--- src/rtl/simon_pkg.sv ---
// Shared definitions for the Simon game datapath: default sizes,
// pointer/pattern types and the one-hot pattern test.
package simon_pkg;

  localparam int WIDTH      = 4;
  localparam int DEPTH_LOG2 = 6;

  typedef logic [DEPTH_LOG2-1:0] ptr_t;
  typedef logic [WIDTH-1:0]      pat_t;

  // True when exactly one bit is set. A power of two has no bits left
  // after clearing its lowest set bit.
  function automatic logic popcount_is_one(input logic [31:0] p);
    return (p != 32'd0) && ((p & (p - 32'd1)) == 32'd0);
  endfunction

endpackage

--- src/rtl/simon_regfile.sv ---
// Pattern storage: one synchronous write port and one asynchronous read
// port. Contents are not reset.
module simon_regfile
  import simon_pkg::*;
#(
  parameter int WIDTH      = simon_pkg::WIDTH,
  parameter int DEPTH_LOG2 = simon_pkg::DEPTH_LOG2
) (
  input  logic                  clk,
  input  logic                  we,
  input  logic [DEPTH_LOG2-1:0] waddr,
  input  logic [WIDTH-1:0]      wdata,
  input  logic [DEPTH_LOG2-1:0] raddr,
  output logic [WIDTH-1:0]      rdata
);

  localparam int DEPTH = 2 ** DEPTH_LOG2;

  logic [WIDTH-1:0] mem [DEPTH];

  // Write the selected entry on the rising edge.
  always_ff @(posedge clk) begin
    if (we) mem[waddr] <= wdata;
  end

  // Read is combinational so a fresh write is visible right after the edge.
  assign rdata = mem[raddr];

endmodule

--- src/rtl/simon_datapath.sv ---
// Simon game datapath: pattern register file, the saturating last/i
// pointers and the status flags the control FSM branches on.
module simon_datapath
  import simon_pkg::*;
#(
  parameter int WIDTH      = simon_pkg::WIDTH,
  parameter int DEPTH_LOG2 = simon_pkg::DEPTH_LOG2
) (
  input  logic             clk,
  input  logic             rst,
  input  logic [WIDTH-1:0] pattern,
  input  logic             last_inc,
  input  logic             i_inc,
  input  logic             i_clr,
  input  logic             mem_ld,
  input  logic             s_led_eq_pat,
  output logic             i_lt_last,
  output logic             arr_full,
  output logic             correct_pat,
  output logic             legal,
  output logic [WIDTH-1:0] pattern_leds
);

  localparam logic [DEPTH_LOG2-1:0] PTR_MAX = '1;
  localparam logic [DEPTH_LOG2-1:0] PTR_ONE = DEPTH_LOG2'(1);

  logic [DEPTH_LOG2-1:0] last;
  logic [DEPTH_LOG2-1:0] i;
  logic [WIDTH-1:0]      mem_rd;
  logic                  i_full;

  assign arr_full = (last == PTR_MAX);
  assign i_full   = (i == PTR_MAX);

  simon_regfile #(
    .WIDTH      (WIDTH),
    .DEPTH_LOG2 (DEPTH_LOG2)
  ) u_regfile (
    .clk   (clk),
    .we    (mem_ld),
    .waddr (last),
    .wdata (pattern),
    .raddr (i),
    .rdata (mem_rd)
  );

  // Newest-entry pointer; holds at the top entry instead of wrapping.
  always_ff @(posedge clk or posedge rst) begin
    if (rst)                        last <= '0;
    else if (last_inc && !arr_full) last <= last + PTR_ONE;
  end

  // Playback pointer; clear has priority over increment, which saturates.
  always_ff @(posedge clk or posedge rst) begin
    if (rst)                    i <= '0;
    else if (i_clr)             i <= '0;
    else if (i_inc && !i_full)  i <= i + PTR_ONE;
  end

  assign i_lt_last    = (i < last);
  assign correct_pat  = (pattern == mem_rd);
  assign legal        = popcount_is_one(32'(pattern));
  assign pattern_leds = s_led_eq_pat ? pattern : mem_rd;

endmodule
--- config.mk ---
export PLATFORM = ihp-sg13g2
export DESIGN_NAME = simon_datapath
export DESIGN_NICKNAME = d
export VERILOG_FILES = /design/src/rtl/simon_pkg.sv /design/src/rtl/simon_regfile.sv /design/src/rtl/simon_datapath.sv
export SDC_FILE = /design/constraint.sdc
export NUM_CORES = 1
export LEC_CHECK = 0
export ABC_CLOCK_PERIOD_IN_PS = 3630
export BUFFER_PORTS_ARGS = -buffer_cell sg13g2_buf_2
export CAP_MARGIN = 30
export CORE_ASPECT_RATIO = 1.25
export CORE_MARGIN = 25
export CORE_UTILIZATION = 55
export DETAILED_ROUTE_END_ITERATION = 6
export PLACE_DENSITY = 0.77
export SYNTH_ARGS = -nofsm -noshare
export SYNTH_HDL_FRONTEND = slang
export SYNTH_HIERARCHICAL = 1
export SYNTH_SLANG_ARGS = --single-unit
--- constraint.sdc ---
create_clock -name clk -period 3.63 [get_ports clk]
set_input_delay 0.726 -clock clk [delete_from_list [all_inputs] [get_ports clk]]
set_output_delay 0.726 -clock clk [all_outputs]
set_load 0.01 [all_outputs]
Yosys cells after proc, flatten, opt, wreduce, memory -nomap -nowiden
Memories as Yosys holds them, arrays and structs flattened.
Index checks and enable logic that the tools add are counted.

word-level totals
  output and inout port bits = 8
  register bits after elaboration = 12
  logic and storage cells = 24
  RAM bits = 256
  memories kept = 1
  input bits = 11

memories
  memory         depth  bits a word  read ports  clocked after Yosys merged registers in  write ports  line                 RTL
  u_regfile.mem  64     4            1           0                                        1            simon_regfile.sv:19  logic [WIDTH-1:0] mem [DEPTH];

operators by class
  reduce and logical (&&, ||, !) cells = 8
  bitwise gates (word level) = 1
  muxes and demuxes = 5
  add/sub/neg operators = 3
  magnitude comparators = 1
  equal/unequal tests = 3

operators with widths
  operator             number
  $and 4x32->32        1
  $logic_not 32->1     1
  $add 6x1->6 const B  2
  $eq 6x6->1 const B   2
  $mux 6               2
  $lt 6x6->1           1
  $sub 4x1->5 const B  1
  $eq 4x4->1           1
  $mux 4               1
  $reduce_bool 4->1    1
  $logic_and 1x1->1    3
  $logic_not 1->1      2
  $mux 1               2
  $reduce_bool 2->1    1

Depth between registers and ports, before layout
Gate-level depths: netlist of run 1.

  word-level depth = 5
  depth in mapped cells = 10

By module
The synthesis of run 1 kept the hierarchy.

by module, submodules not included
  module          instances  cells each  area each (um^2)  sequential area each (um^2)
  simon_regfile   1          832         22,596.1          12,541.1
  simon_datapath  1          92          1,411.6           587.9

Least setup slack after synthesis of run 1
Ideal clock, no wire load.

  kind = register -> output
  from = register i[2]
  to = output correct_pat
  stages on the path, launching flop included = 10
  buffers on the path = 3
  arrival time = 1.415 ns
  data required time = 2.904 ns
  slack = 1.489 ns
  cell sequence = dfrbpq_1 > buf_16 > buf_16 > buf_16 > mux4_1 > mux2_1 > a22oi_1 > nand4_1 > xor2_1 > nor4_1

on the way
  longest elaborated chain between the ends = 2

ends and longest elaborated chain
  item                      line                  RTL
  start: declaration        simon_datapath.sv:28  logic [DEPTH_LOG2-1:0] i;
  start signal: assignment  simon_datapath.sv:57  else if (i_inc && !i_full) i <= i + PTR_ONE;
  $mem_v2 64x4              -
  net mem_rd[0]             simon_datapath.sv:29  logic [WIDTH-1:0] mem_rd;
  $eq 4x4->1                simon_datapath.sv:61  assign correct_pat = (pattern == mem_rd);
  end: declaration          simon_datapath.sv:19  output logic correct_pat,

The timed path passes the listed nets, and every way through them passes these cells.

Worst setup path after layout of run 1
Ends and elaborated chain as after synthesis.

==> results of run 1 <==
sequential cells by signal, indices dropped and copies added, names as in the netlist:
register	cells
u_regfile/mem	256
last	6
i	6
cell type report:
class                           instances  share of cell area
Clock inverter                          1            0.000393
Timing Repair Buffer                  105              0.0310
Multi-Input combinational cell        566               0.352
Sequential cell                       268               0.474
Inverter                               11             0.00216
Tie cell                              256              0.0670
Clock buffer                           49              0.0731
cells in the final DEF (no fill, tap or decap), types with 11 or more instances in the layout:
cell type / instances
nand2b_1: 11
tiehi: 256
buf_16: 40
nor2_2: 51
nand2_1: 21
buf_8: 12
a21oi_1: 12
nor2b_1: 12
o21ai_1: 12
mux2_1: 282
mux4_1: 64
a22oi_1: 12
inv_1: 11
buf_1: 75
nor2_1: 15
nand3_1: 16
dfrbpq_1: 268
buf_2: 27
power by group through the flow:
stage               clock, mW  sequential, mW  combinational (mW)
finish                   2.66            4.62               0.656
global route             2.78            4.65               0.711
detailed placement          0            4.66               0.647
CTS                      2.68            4.63               0.654
global placement            0            4.65               0.635
floorplan                   0            4.60               0.534
synthesized netlist by cell type, drive strengths merged:
cell	count	area [µm²]
a21oi	12	109
a221oi	2	29.0
a21o	1	12.7
buf	78	1050
mux2	282	5120
nand2b	20	230
nor3	9	81.6
nor2	66	664
or3	1	12.7
and2	4	36.3
nand3b	6	76.2
nand4	7	76.2
nor2b	14	134
inv	11	59.9
nand3	16	145
a22oi	12	130
nor4	2	21.8
o21ai	12	109
and3	3	38.1
nand2	21	152
mux4	64	2440
tiehi	1	7.26
xor2	4	58.1
and4	3	43.5
or2	4	36.3
xnor2	1	14.5
dfrbpq	268	13100
how the worst max path moves through the flow:
stage               cells after the start     endpoint  slack (ps)        startpoint
floorplan                               9  correct_pat        1490  i[2]$_DFFE_PP0P_
global placement                       10  correct_pat         840  i[2]$_DFFE_PP0P_
detailed placement                     10  correct_pat         900  i[2]$_DFFE_PP0P_
CTS                                    10  correct_pat         540  i[2]$_DFFE_PP0P_
global route                           10  correct_pat         400  i[2]$_DFFE_PP0P_
finish                                 10  correct_pat         590  i[2]$_DFFE_PP0P_
critical path, delay by kind of cell, from the launching register on:
kind                   cells  cell delay (ps)
AO/OA/AOI/OAI              2              260
XOR/XNOR                   1              120
buffers and inverters      3              530
flip-flops                 1              400
multiplexers               1              290
AND/OR/NAND/NOR            3              410
routing by layer:
layer	part of all wire	up-vias	global-route usage	wire length, µm
Metal5	0	-	0	0
Metal4	0.037	0	0.00346	1550
Metal3	0.42	133	0.126	17400
Metal2	0.55	3659	0.208	22800
Metal1	-	4042	-	-
logic make-up after synthesis:
group	Yosys count
multiplexers	346
flip-flops	268
AND/OR/NAND/NOR	176
buffers and inverters	89
AO/OA/AOI/OAI	39
XOR/XNOR	5
other	1
per-stage QoR:
stage	cells	utilization	area, µm²
3_5_place_dp	1206	0.598	25700
4_1_cts	1256	0.645	27700
6_report	1256	0.645	27700
2_1_floorplan	1179	-	25900
3_3_place_gp	1206	0.598	25700
5_1_grt	1256	0.645	27700
==> impl_metrics.yaml, run 1 <==
route:
  vias_per_cell: 6.24
  wl_per_cell_um: 33.2
  vias: 7834
  drc: 0
  ant_nets: 0
  drtIter0Drc: 389
  drt-total-wl_mm: 41.8
  drt_pass1_iterations: 5
floorplanning:
  die_y_um: 284
  die-area_mm2: 0.0672
  initial_core_util: 0.559
  fp.dieW_um: 237
  tap_cells: 0
  core_mm2: 0.0429
  num_rows: 61
  ios: 19
final_layout:
  nets: 1262
  n_antenna_cell: 0
  drive_above_1_share: 0.113
  area_growth_pct: 15.4
  multi_input_area_mm2: 0.00977
  regArea_mm2: 0.0131
  fillers: 1907
logic_synthesis:
  yosysSeqAreaShare: 0.547
  synth_compound_area_frac: 0.0162
  synthMuxAreaShare: 0.315
  synth_comb_area_leader: "multiplexers"
  yosys.area_share.simple: 0.0729
  yosysUniqueCellTypes: 34
  ys.warnings.count: 4
  ys_seq_elements: 268
  synthesis.area_mm2: 0.0240
  synth_xor_area_frac: 0.00302
  avgSynthCellArea_um2: 26.0
  postSynthCellCount: 924
place:
  dp_hpwl_mm: 31.5
  port_buffers: 18
  place.gp.congestion: 0.453
  dp_slack_ps: 897
pwr:
  switchingPower_mw: 1.32
  finalPower_mw: 7.95
  swShare: 0.166
  power.internal_mw: 6.63
  irDropWorstVdd_mv: 6.99
  clkPwrFrac: 0.335
  pwr-share-seq: 0.582
  power.leakage_nw: 1140
  p_comb_frac: 0.083
  pwr_density_cell_mw_per_mm2: 287
critical_path:
  path_cells: "buf_8 > buf_2 > mux4_1 > a22oi_1 > nand2_1 > a22oi_1 > nand3_1 > xor2_1 > nor4_1 > buf_2"
  cp_data_required_time_ps: 2900
  worstSetupEndpointType: "output pin"
  arrival_ps: 2320
  r2r_slack_ps: 1810
  reg2reg_depth: 5
  crit_slowest_cell: "dfrbpq_1"
  reg2reg_from: "last[5]$_DFFE_PP0P_"
  r2r_end: "u_regfile/mem[36][1]$_DFFE_PP_"
  worstSetupPathType: "flip-flop to output pin"
  cpPeakStageDelay_ps: 400
  critPathLaunchType: "flip-flop"
  crit_fanout: 8
sta:
  drv_fanout: 0
  grt_setup_unrepaired: "false"
  slew_headroom: 0.676
  finalCritPeriodShare: 0.839
  worstMarginPinSlew_ps: 811
  timing.hold.ws_ps: 315
  tns_ps: 0
  finalSetupViolations: 0
  worst_slack_ps: 586
  clock_skew_ps: 6.02
  hold_viol_final: 0
  fmax_mhz: 329
  final_max_slew_viol_count: 0
  period_needed_ps: 3040
hold_path:
  hold_path_end: "u_regfile/mem[25][1]$_DFFE_PP_"
  hold_depth: 1
  hp-start: "u_regfile/mem[25][1]$_DFFE_PP_"
  hp-class: "flip-flop to flip-flop"
global_route:
  grt_overflow_total: 0
  grt_first_pass_wirelength_mm: 63.5
  grt_pass1_vias: 8524
  antenna_found_initial: 0
  grt_usage: 0.0825
  grt_max_degree: 9
clock_tree:
  numCtsBuffers: 43
  cts.htree.levels: 3
  hold_buffers: 0
  clk-insertion-delay-late_ps: 300
  clockBufferDepth: 3
  clk_pin_slew_ps: 30
  cts_tree: "built"
  postCtsSetupBuffers: 0
  cts_root_buf: "buf_8"
  cts_resized: 0
  cts_sinks: 268
job:
  maxCapViolCount: 0
outcome:
  status: "complete, no violations"
Note: power is estimated with default switching activity, not from simulation.
==> run 2, diff against run 1 <==
--- a/config.mk
+++ b/config.mk
@@ -5,14 +5,14 @@
 export SDC_FILE = /design/constraint.sdc
 export NUM_CORES = 1
 export LEC_CHECK = 0
-export ABC_CLOCK_PERIOD_IN_PS = 3630
+export ABC_CLOCK_PERIOD_IN_PS = 2600
 export BUFFER_PORTS_ARGS = -buffer_cell sg13g2_buf_2
 export CAP_MARGIN = 30
 export CORE_ASPECT_RATIO = 1.25
 export CORE_MARGIN = 25
 export CORE_UTILIZATION = 55
 export DETAILED_ROUTE_END_ITERATION = 6
-export PLACE_DENSITY = 0.77
+export PLACE_DENSITY = 0.8
 export SYNTH_ARGS = -nofsm -noshare
 export SYNTH_HDL_FRONTEND = slang
 export SYNTH_HIERARCHICAL = 1
==> constraint.sdc (replaced) <==
create_clock -name clk -period 2.6 [get_ports clk]
set_input_delay 0.52 -clock clk [delete_from_list [all_inputs] [get_ports clk]]
set_output_delay 0.52 -clock clk [all_outputs]
set_load 0.01 [all_outputs]
==> run 2 against run 1 <==
Combinational power grew 43%. Clock skew shrank 0.76 ps. Sequential share of layout area shrank 0.63 points. Largest cell class unchanged. Largest power group unchanged.
==> impl_metrics.yaml, run 2 (synthesis gave the netlist of run 1 again) <==
critical_path:
  path_cells: "buf_8 > buf_4 > mux4_1 > mux2_1 > o21ai_1 > o21ai_1 > and3_1 > xor2_1 > nor4_2 > buf_2"
  worstSetupPathType: "flip-flop to output pin"
  r2r_end: "u_regfile/mem[12][0]$_DFFE_PP_"
  r2r_slack_ps: 1060
  crit_fanout: 8
  reg2reg_from: "last[0]$_DFFE_PP0P_"
  reg2reg_depth: 5
  cp_data_required_time_ps: 2080
  worstSetupEndpointType: "output pin"
  arrival_ps: 1960
  crit_slowest_cell: "mux4_1"
  path_common_cell: "o21ai_1"
  cpPeakStageDelay_ps: 270
  critPathLaunchType: "flip-flop"
place:
  dp_hpwl_mm: 30.8
  port_buffers: 18
  place.gp.congestion: 0.480
  dp_slack_ps: 73.4
  dp.cells: 1220
  dpl-instance-area_mm2: 0.0258
clock_tree:
  numCtsBuffers: 43
  cts_root_buf: "buf_8"
  clk_pin_slew_ps: 30
  hold_buffers: 0
  clockBufferDepth: 3
  cts.htree.levels: 3
  cts_sinks: 268
  clk-insertion-delay-late_ps: 300
  cts_tree: "built"
final_layout:
  instances_no_fill: 1277
  layout_common_cells: "281 x mux2_1, 264 x dfrbpq_1, 256 x tiehi"
  fillers: 1935
  regArea_mm2: 0.0131
  top_register: "u_regfile/mem"
  area_growth_pct: 17.0
  n_antenna_cell: 0
  layout_commonest_cell: "mux2_1"
  largest_reg_flops: 256
  drive_above_1_share: 0.127
  nets: 1283
  largest_registers: "u_regfile/mem x256, i x6, last x6"
  final_area_mm2: 0.0281
  multi_input_area_mm2: 0.00978
pwr:
  power.leakage_nw: 1120
  pwr_density_cell_mw_per_mm2: 396
  irDropWorstVdd_mv: 7.46
route:
  wl_metal2_mm: 22.6
  wl_metal3_mm: 17.2
  vias_per_cell: 6.15
  drt_pass1_iterations: 4
  drtIter0Drc: 387
  wl_per_cell_um: 32.1
  drt-total-wl_mm: 40.9
  drc: 0
  ant_nets: 0
  metal4RoutedLength_mm: 1.11
  top_layer: "Metal4"
  vias: 7859
sta:
  hold_viol_final: 0
  period_needed_ps: 2480
  worst_slack_ps: 116
  tns_ps: 0
  worstMarginPinSlew_ps: 608
  clock_skew_ps: 5.26
  finalSetupViolations: 0
  slew_headroom: 0.758
  drv_fanout: 0
  finalCritPeriodShare: 0.955
  fmax_mhz: 403
  final_max_slew_viol_count: 0
hold_path:
  hold_path_end: "u_regfile/mem[44][0]$_DFFE_PP_"
  hp-class: "flip-flop to flip-flop"
  hp-start: "u_regfile/mem[44][0]$_DFFE_PP_"
  hold_depth: 1
global_route:
  grt_usage: 0.0815
  grt_pass1_vias: 8523
  grt_overflow_total: 0
  grt_max_degree: 9
  antenna_found_initial: 0
  grt_first_pass_wirelength_mm: 63.1
outcome:
  status: "complete, no violations"
floorplanning:
  tap_cells: 0
  die_y_um: 284
  num_rows: 61
  ios: 19
  core_mm2: 0.0429
  fp.dieW_um: 237
  initial_core_util: 0.559
  die-area_mm2: 0.0672
job:
  maxCapViolCount: 0
==> run 2: repair_timing <==
item | CTS | global route
resized for setup | 11 | 18
setup endpoints to repair | 2 | 2
setup buffers | 3 | 4
pin swaps | 1 | 9
cloned | 0 | 0
==> run 2: area by class of cell <==
type | instances | share of cell area
clock buffer | 49 | 0.0721
clock inverter | 1 | 0.000387
inverter | 11 | 0.00220
multi-input combinational | 566 | 0.348
sequential | 268 | 0.468
tie | 256 | 0.0661
timing repair buffer | 126 | 0.0436
==> run 2: worst max-delay path by stage <==
stage / startpoint / end / cells after the start
global placement: i[2]$_DFFE_PP0P_ / correct_pat / 10
CTS: i[2]$_DFFE_PP0P_ / correct_pat / 10
detailed placement: i[2]$_DFFE_PP0P_ / correct_pat / 10
floorplan: i[2]$_DFFE_PP0P_ / correct_pat / 9
finish: i[2]$_DFFE_PP0P_ / correct_pat / 10
global route: i[2]$_DFFE_PP0P_ / correct_pat / 10
==> run 2: power by group <==
part / internal, mW / switching [mW]
Combinational: 0.521 / 0.421
Sequential: 6.26 / 0.192
Clock: 2.48 / 1.24
==> run 2: per-stage QoR <==
step,utilization,power (mW),hold WS (ps)
finish,0.654,11.1,314
global placement,0.602,7.39,308
CTS,0.651,11.1,318
detailed placement,0.602,7.42,310
global route,0.654,11.4,324
floorplan,-,7.17,299
==> run 2: critical path, delay by kind of cell (launching register included) <==
| kind | cells | cell delay, ps |
|---|---|---|
| muxes | 2 | 410 |
| buffers and inverters | 3 | 420 |
| DFF | 1 | 240 |
| and+or+nand+nor | 2 | 270 |
| AOI/OAI and AO/OA | 2 | 200 |
| xor gates and xnor gates | 1 | 120 |
==> run 2: per-layer routing <==
metal	GRT usage	up-vias
Metal3	0.125	137
Metal5	0	-
Metal2	0.208	3624
Metal1	-	4098
Metal4	0.00134	0
==> run 3, diff against run 2 <==
--- a/config.mk
+++ b/config.mk
@@ -5,7 +5,7 @@
 export SDC_FILE = /design/constraint.sdc
 export NUM_CORES = 1
 export LEC_CHECK = 0
-export ABC_CLOCK_PERIOD_IN_PS = 2600
+export ABC_CLOCK_PERIOD_IN_PS = 2070
 export BUFFER_PORTS_ARGS = -buffer_cell sg13g2_buf_2
 export CAP_MARGIN = 30
 export CORE_ASPECT_RATIO = 1.25
==> constraint.sdc (replaced) <==
create_clock -name clk -period 2.07 [get_ports clk]
set_input_delay 0.414 -clock clk [delete_from_list [all_inputs] [get_ports clk]]
set_output_delay 0.414 -clock clk [all_outputs]
set_load 0.01 [all_outputs]
==> run 3 against run 2 <==
The flow now finishes with violations (setup timing). Cell count is 2.7% higher. Combinational power is 31% higher. Global-route usage increased by 0.23 points. Setup slack worse by 410 ps. Count of clock-buffer cells in the layout stayed put. First-iteration DRC count grew 7.0%. Via count is 2.0% higher. Critical path type unchanged. Largest cell class unchanged. Largest power group unchanged. Highest routed layer unchanged.
==> impl_metrics.yaml, run 3 (synthesis gave the netlist of run 1 again) <==
outcome:
  status: "finished, violations left"
  violations: "setup timing"
route:
  vias: 8015
  drtIter0Drc: 414
  drt_pass1_iterations: 5
  drc: 0
  drt-total-wl_mm: 42.4
  wl_per_cell_um: 32.3
  ant_nets: 0
  vias_per_cell: 6.11
critical_path:
  r2r_slack_ps: 580
  reg2reg_from: "last[4]$_DFFE_PP0P_"
  cp_data_required_time_ps: 1660
  crit_fanout: 6
  path_common_cell: "a22oi_1"
  arrival_ps: 1950
  reg2reg_depth: 5
  worstSetupPathType: "flip-flop to output pin"
  path_cells: "buf_4 > buf_8 > mux4_1 > a22oi_1 > nand2_1 > a22oi_1 > nand3_1 > xor2_1 > nor4_2 > buf_2"
  worstSetupEndpointType: "output pin"
  critPathLaunchType: "flip-flop"
  r2r_end: "u_regfile/mem[16][2]$_DFFE_PP_"
  crit_slowest_cell: "mux4_1"
  cpPeakStageDelay_ps: 230
global_route:
  grt_overflow_total: 0
  grt_max_degree: 9
  grt_first_pass_wirelength_mm: 64.1
  grt_usage: 0.0838
  grt_pass1_vias: 8636
  antenna_found_initial: 0
hold_path:
  hp-class: "input pin to flip-flop"
  hold_depth: 2
  hold_path_end: "i[5]$_DFFE_PP0P_"
  hp-start: "i_clr"
sta:
  worst_slack_ps: -292
  timing.hold.ws_ps: 276
  hold_viol_final: 0
  clock_skew_ps: 7.50
  finalCritPeriodShare: 1.14
  grt_setup_unrepaired: "true"
  final_max_slew_viol_count: 0
  slew_headroom: 0.840
  fmax_mhz: 423
  drv_fanout: 0
  period_needed_ps: 2360
  finalSetupViolations: 5
  worstMarginPinSlew_ps: 401
  tns_ps: -1050
clock_tree:
  clk-insertion-delay-late_ps: 300
  numCtsBuffers: 43
  clockBufferDepth: 3
  cts_root_buf: "buf_8"
  clk_pin_slew_ps: 30
  cts_sinks: 268
  cts.htree.levels: 3
  cts_tree: "built"
  hold_buffers: 0
final_layout:
  multi_input_area_mm2: 0.00980
  drive_above_1_share: 0.137
  top_register: "u_regfile/mem"
  final_area_mm2: 0.0287
  area_growth_pct: 19.6
  regArea_mm2: 0.0131
  postLayoutCoreUtil: 0.669
  fillers: 1818
  nets: 1317
  n_antenna_cell: 0
  instances_no_fill: 1311
  largest_registers: "u_regfile/mem x256, i x6, last x6"
  layout_common_cells: "280 x mux2_1, 265 x dfrbpq_1, 256 x tiehi"
  largest_reg_flops: 256
  layout_commonest_cell: "mux2_1"
place:
  port_buffers: 18
  dpl-instance-area_mm2: 0.0265
  dp_hpwl_mm: 31.8
  place.gp.congestion: 0.478
  dp.cells: 1254
  dp_slack_ps: -113
pwr:
  pwr_density_cell_mw_per_mm2: 488
  power.leakage_nw: 1110
  irDropWorstVdd_mv: 5.62
  finalPower_mw: 14.0
floorplanning:
  initial_core_util: 0.559
  die-area_mm2: 0.0672
  core_mm2: 0.0429
  die_y_um: 284
  ios: 19
  num_rows: 61
  tap_cells: 0
  fp.dieW_um: 237
job:
  maxCapViolCount: 0
==> run 3: power breakdown <==
group | internal, mW | switching, mW
combinational | 0.687 | 0.540
clock | 3.12 | 1.56
sequential | 7.86 | 0.245
==> run 3: final cells by class <==
cell class                 instances  area share
sequential                       268       0.457
clock buffer                      49      0.0706
tie                              256      0.0647
multi-input combinational        566       0.341
clock inverter                     1    0.000379
timing repair buffer             160      0.0635
inverter                          11     0.00215
==> run 3: how the worst max path moves through the flow <==
stage                     slack [ps]              from     endpoint
after floorplan                  240  i[2]$_DFFE_PP0P_  correct_pat
after global placement          -120  i[2]$_DFFE_PP0P_  correct_pat
after detailed placement        -110  i[2]$_DFFE_PP0P_  correct_pat
after CTS                       -270  i[2]$_DFFE_PP0P_  correct_pat
after global routing            -430  i[2]$_DFFE_PP0P_  correct_pat
final                           -290  i[2]$_DFFE_PP0P_  correct_pat
==> run 3: timing repair <==
| action | 4_1_cts | 5_1_grt |
|---|---|---|
| pin swaps | 7 | 10 |
| setup buffers | 8 | 0 |
| setup endpoints to repair | 5 | 5 |
| gates resized for setup | 13 | 4 |
==> run 3: critical path: cells and delay by family, from the launching register on <==
family | cells | cell delay (ps)
xor gates and xnor gates | 1 | 150
buffers and inverters | 3 | 360
AOI/OAI and AO/OA | 2 | 260
and+or+nand+nor | 3 | 420
muxes | 1 | 230
DFF | 1 | 220
==> run 3: routing by layer <==
metal	up-vias	global-route usage	wire, µm
Metal5	-	0	0
Metal2	3689	0.214	23300
Metal4	0	0.00282	1390
Metal3	160	0.127	17700
Metal1	4166	-	-
